<file path="src/rtl/dcache_resp_ctr.sv">
// Data-cache response handler: holds the memory stage until the cache acks, then
// formats load/SC.W results and signals completion of stores, CACOP and IBAR.
module dcache_resp_ctr #(
    parameter int unsigned TIMEOUT = 1023
) (
    input  logic        clk,
    input  logic        rstn,
    input  logic        req_valid,
    input  logic [3:0]  req_class,
    input  logic [4:0]  req_subtype,
    input  logic [1:0]  req_addr_lo,
    input  logic        llbit,
    input  logic        stall,
    input  logic        flush,
    input  logic        dcache_pipeline_ready,
    input  logic [31:0] dout_dcache_pipeline,
    output logic        stall_req,
    output logic        rd_valid,
    output logic        rd_we,
    output logic [31:0] rd_data,
    output logic        timeout_err
);

    localparam int unsigned   CW      = $clog2(TIMEOUT + 1);
    localparam logic [CW-1:0] CNT_MAX = CW'(TIMEOUT);

    localparam logic [3:0] CLS_MEM  = 4'd5;
    localparam logic [3:0] CLS_ATOM = 4'd6;

    localparam logic [4:0] SUB_LDB  = 5'd0;
    localparam logic [4:0] SUB_LDH  = 5'd1;
    localparam logic [4:0] SUB_LDW  = 5'd2;
    localparam logic [4:0] SUB_LDBU = 5'd6;
    localparam logic [4:0] SUB_LDHU = 5'd7;
    localparam logic [4:0] SUB_LLW  = 5'd11;
    localparam logic [4:0] SUB_SCW  = 5'd12;

    typedef enum logic [1:0] {
        S_IDLE,
        S_WAIT,
        S_HOLD
    } state_t;

    state_t        r_state;
    logic [3:0]    r_class;
    logic [4:0]    r_subtype;
    logic [1:0]    r_addr_lo;
    logic          r_llbit;
    logic          r_drop;
    logic [CW-1:0] r_cnt;
    logic          r_rd_valid;
    logic          r_rd_we;
    logic [31:0]   r_rd_data;
    logic          r_timeout;

    logic [7:0]    w_byte;
    logic [15:0]   w_half;
    logic [31:0]   w_res_data;
    logic          w_res_we;

    always_comb begin
        w_byte = '0;
        case (r_addr_lo)
            2'd0: w_byte = dout_dcache_pipeline[7:0];
            2'd1: w_byte = dout_dcache_pipeline[15:8];
            2'd2: w_byte = dout_dcache_pipeline[23:16];
            2'd3: w_byte = dout_dcache_pipeline[31:24];
            default: w_byte = '0;
        endcase
        // Halfword lane comes from addr_lo[1] only; odd offsets are trapped upstream.
        w_half = r_addr_lo[1] ? dout_dcache_pipeline[31:16] : dout_dcache_pipeline[15:0];
    end

    always_comb begin
        w_res_data = '0;
        w_res_we   = 1'b0;
        if (r_class == CLS_MEM) begin
            case (r_subtype)
                SUB_LDB:  begin w_res_data = {{24{w_byte[7]}}, w_byte};  w_res_we = 1'b1; end
                SUB_LDBU: begin w_res_data = {24'b0, w_byte};            w_res_we = 1'b1; end
                SUB_LDH:  begin w_res_data = {{16{w_half[15]}}, w_half}; w_res_we = 1'b1; end
                SUB_LDHU: begin w_res_data = {16'b0, w_half};            w_res_we = 1'b1; end
                SUB_LDW:  begin w_res_data = dout_dcache_pipeline;       w_res_we = 1'b1; end
                default:  ;
            endcase
        end else if (r_class == CLS_ATOM) begin
            case (r_subtype)
                SUB_LLW: begin w_res_data = dout_dcache_pipeline; w_res_we = 1'b1; end
                SUB_SCW: begin w_res_data = {31'b0, r_llbit};     w_res_we = 1'b1; end
                default: ;
            endcase
        end
    end

    always_ff @(posedge clk or negedge rstn) begin
        if (!rstn) begin
            r_state    <= S_IDLE;
            r_class    <= '0;
            r_subtype  <= '0;
            r_addr_lo  <= '0;
            r_llbit    <= 1'b0;
            r_drop     <= 1'b0;
            r_cnt      <= '0;
            r_rd_valid <= 1'b0;
            r_rd_we    <= 1'b0;
            r_rd_data  <= '0;
            r_timeout  <= 1'b0;
        end else begin
            case (r_state)
                S_IDLE: begin
                    if (req_valid && !flush) begin
                        r_class   <= req_class;
                        r_subtype <= req_subtype;
                        r_addr_lo <= req_addr_lo;
                        r_llbit   <= llbit;
                        r_state   <= S_WAIT;
                    end
                end
                S_WAIT: begin
                    if (flush) begin
                        r_drop <= 1'b1;
                    end
                    if (dcache_pipeline_ready) begin
                        // A flush coinciding with the ack discards the result as well.
                        if (r_drop || flush) begin
                            r_state <= S_IDLE;
                            r_drop  <= 1'b0;
                            r_cnt   <= '0;
                        end else begin
                            r_state    <= S_HOLD;
                            r_rd_valid <= 1'b1;
                            r_rd_we    <= w_res_we;
                            r_rd_data  <= w_res_data;
                        end
                    end else if (r_cnt != CNT_MAX) begin
                        r_cnt <= r_cnt + 1'b1;
                        if (r_cnt == CNT_MAX - 1'b1) begin
                            r_timeout <= 1'b1;
                        end
                    end
                end
                S_HOLD: begin
                    if (flush || !stall) begin
                        r_state    <= S_IDLE;
                        r_rd_valid <= 1'b0;
                        r_drop     <= 1'b0;
                        r_cnt      <= '0;
                    end
                end
                default: r_state <= S_IDLE;
            endcase
        end
    end

    assign stall_req   = ((r_state == S_IDLE) & req_valid & ~flush)
                       | (r_state == S_WAIT)
                       | ((r_state == S_HOLD) & stall);
    assign rd_valid    = r_rd_valid;
    assign rd_we       = r_rd_we;
    assign rd_data     = r_rd_data;
    assign timeout_err = r_timeout;

endmodule

</file>
<file path="config.mk">
export PLATFORM = ihp-sg13g2
export DESIGN_NAME = dcache_resp_ctr
export DESIGN_NICKNAME = d
export VERILOG_FILES = /design/src/rtl/dcache_resp_ctr.sv
export SDC_FILE = /design/constraint.sdc
export NUM_CORES = 1
export LEC_CHECK = 0
export ABC_CLOCK_PERIOD_IN_PS = 2500
export BUFFER_PORTS_ARGS = -buffer_cell sg13g2_buf_1
export CAP_MARGIN = 20
export CORE_MARGIN = 22
export CORE_UTILIZATION = 44
export DETAILED_ROUTE_END_ITERATION = 10
export GPL_ROUTABILITY_DRIVEN = 1
export HOLD_SLACK_MARGIN = 0.02
export PLACE_DENSITY = 0.7
export SLEW_MARGIN = 20
export SYNTH_ARGS = -nofsm -noshare
export SYNTH_HDL_FRONTEND = slang
export SYNTH_SLANG_ARGS = --single-unit
export TNS_END_PERCENT = 100
</file>
<file path="constraint.sdc">
create_clock -name clk -period 2.5 [get_ports clk]
set_clock_uncertainty 0.05 [all_clocks]
set_input_delay 0.25 -clock clk [delete_from_list [all_inputs] [get_ports clk]]
set_output_delay 0.25 -clock clk [all_outputs]
set_load 0.02 [all_outputs]
</file>
==> summary.txt <==
Worst hold path
  – Worst Hold Launch: llbit
  – Hold WC Path Type: primary input to flip-flop

Timing
  – Slew HR: 86.7%
  – Slew @ Worst Pin: 332 ps
  – Fin. Hold Viols: 0
  – Pins Over Slew Limit: 0
  – Tcrit/Tclk final: 60.5%
  – Final setup TNS: 0 ps
  – Min setup slack post-route: 987 ps
  – RSZ-0062 raised after global routing: false
  – Max-fanout violation count: 1
  – Setup violations, final: 0
  – FMAX: 0.661 GHz
  – Fin crit period: 1510 ps

Yosys
  – Ys Warns: 1
  – Synth top area cells: dfrbpq_1 51%, mux2_1 7.8%, o21ai_1 5.8%
  – Share of the synthesized area in the top cell type: 50.5%
  – Flops & latches, synth: 60
  – Area leader, netlist: dfrbpq_1
  – Syn_nets: 395
  – Register area share after synthesis: 50.5%
  – Post-synthesis cell count: 345
  – Post-Syn Area per Cell: 16.9 um2
  – Synthesized area: 0.00582 mm2
  – Post-synthesis cell type count: 31

Setup path
  – R2r startpoint: r_subtype[3]
  – Worst Path Class, Setup: flip-flop to flip-flop
  – Data arrival, critical path: 1670 ps
  – Worst-path maximum fanout: 8
  – Critical Path Start: r_subtype[3]
  – Crit path required time: 2650 ps
  – Flop2flop setup slack: 990 ps
  – CP Launch Type: flip-flop
  – Setup crit end kind: flip-flop

Floorplanning
  – Die Area: 0.0253 mm2
  – Row cnt: 30
  – Initial core utilization: 44.7%
  – Taps Inserted: 0
  – Die height: 159 um
  – Die width: 159 um
  – Core ar.: 0.0130 mm2
  – IO Pins: 86

Final layout
  – Area Overhead vs Synth: 18.2%
  – Most common cell after layout, fill and taps aside: buf_1
  – Share of cells above drive strength 1: 4.76%
  – Final #Nets: 510
  – Non-filler instance count after layout: 462
  – Number of diodes: 0
  – Most frequent cells in the layout: 114 x buf_1, 60 x dfrbpq_1, 46 x nand2_1
  – Finished Core Util: 52.9%

Placement
  – Post-placement setup slack: 952 ps
  – GPL Wtd Cong: 0.584
  – Placed insts: 440
  – IO Port Bufs: 85
  – Final HPWL DP: 10400 um

Clock tree
  – CTS tree: done
  – Max clock buf depth: 2
  – Clock latency on the worst-skew pair: 330 ps
  – CTS Sinks: 60
  – Clk slew on worst S/H paths: 30 ps
  – Postcts setup bufs: 0
  – H-Tree Depth: 4
  – Clock Tree Root: buf_4
  – Total CTS buffers: 17

Route
  – TritonRoute pass-1 iters: 4
  – Wirelength per Cell: 28.3 um
  – DRT Metal2 WL: 6470 um
  – Vias/cell: 6.29
  – Total number of vias: 2904
  – WL Metal3: 6390 um
  – Post-DRT Antenna Nets: 0
  – Routed wire length: 13100 um
  – Post-route DRC: 0
  – Initial detailed-routing violation count: 175
  – Metal4 wire length: 217 um

Power
  – Worst vdd ir: 6270 uV
  – Tot Pwr: 2.72 mW
  – Leakage: 417 nW
  – Pwr dens: 396 mW/mm2

Global routing
  – Initial antenna violation count: 0
  – Global-route wire length before repair: 20400 um
  – Largest net degree at the start of global routing: 17
  – Vias in the first global route: 3111
  – GRT overflow: 0
  – GRT Total Usage: 7.18%

Run status
  – Status: finished, violations left
  – Failing checks: max-fanout violations

Job
  – Max_cap viols: 0
## cells in the mapped netlist, drive strengths merged
library cell	count
a21o	7
a21oi	9
a221oi	8
a22oi	15
and2	6
and3	1
and4	2
buf	20
dfrbpq	60
inv	20
mux2	25
mux4	1
nand2	47
nand2b	12
nand3	34
nand3b	1
nand4	4
nor2	7
nor2b	6
nor3	10
nor4	7
o21ai	37
or2	2
or3	3
xor2	1
## path summary, 6_finish.rpt
kind,endpoint,cells past startpoint
max,rd_data[5],7
min,r_llbit,3
max reg2reg,rd_data[5],7
min reg2reg,rd_data[4],2
max in group asynchronous,rd_data[28],4
min in group asynchronous,r_cnt[1],1
## worst max-delay path, stage by stage (launching register included)
cell,delay (ps)
dfrbpq_1,230
and2_1,110
a22oi_1,80
nor4_2,270
buf_1,230
buf_1,190
a22oi_1,120
o21ai_1,100
## power by group
group	switching (mW)	internal, mW
Sequential	0.0738	1.46
Combinational	0.226	0.193
Clock	0.285	0.486
Total	0.586	2.14
## cell type report
type                    instances  area [um2]
multi-input cells             245        2560
flip-flops and latches         60        2940
clock inverters                 4        21.8
fillers                       744        6130
clock buffers                  17         392
inverters                      20         109
repair buffers                116         853
## what timing repair did
item / CTS / global route
hold endpoints to repair: 1 / 0
gates resized for setup: 0 / 0
hold buffers: 1 / 0
## metrics by stage
| stage | hold WS (ps) | instance area (um2) |
|---|---|---|
| 2_1_floorplan | 214 | 5820 |
| 3_3_place_gp | 219 | 6450 |
| 3_5_place_dp | 232 | 6450 |
| 4_1_cts | 21.8 | 6880 |
| 5_1_grt | 25.6 | 6880 |
| 6_report | 35.8 | 6880 |
## kinds of logic after synthesis
group	after synthesis	share of synthesized area, %
simple gates	142	21.9
compound gates	76	13.5
flops	60	50.5
buf+inv	40	5.40
mux	26	8.45
xor+xnor	1	0.250
## sequential cells by signal, summed over array words and instances (netlist names)
signal and flops:
r_llbit 1, timeout_err 1, rd_valid 1, rd_we 1, r_class 4, r_drop 1
r_subtype 5, r_state 2, r_cnt 10, r_addr_lo 2, rd_data 32
## metal layers
metal	GRT usage, %	part of all wire [%]
Metal5	0	0
Metal4	0	1.7
Metal3	12.2	49
Metal2	17.0	49
No activity file was read; power rests on OpenSTA's default activity.
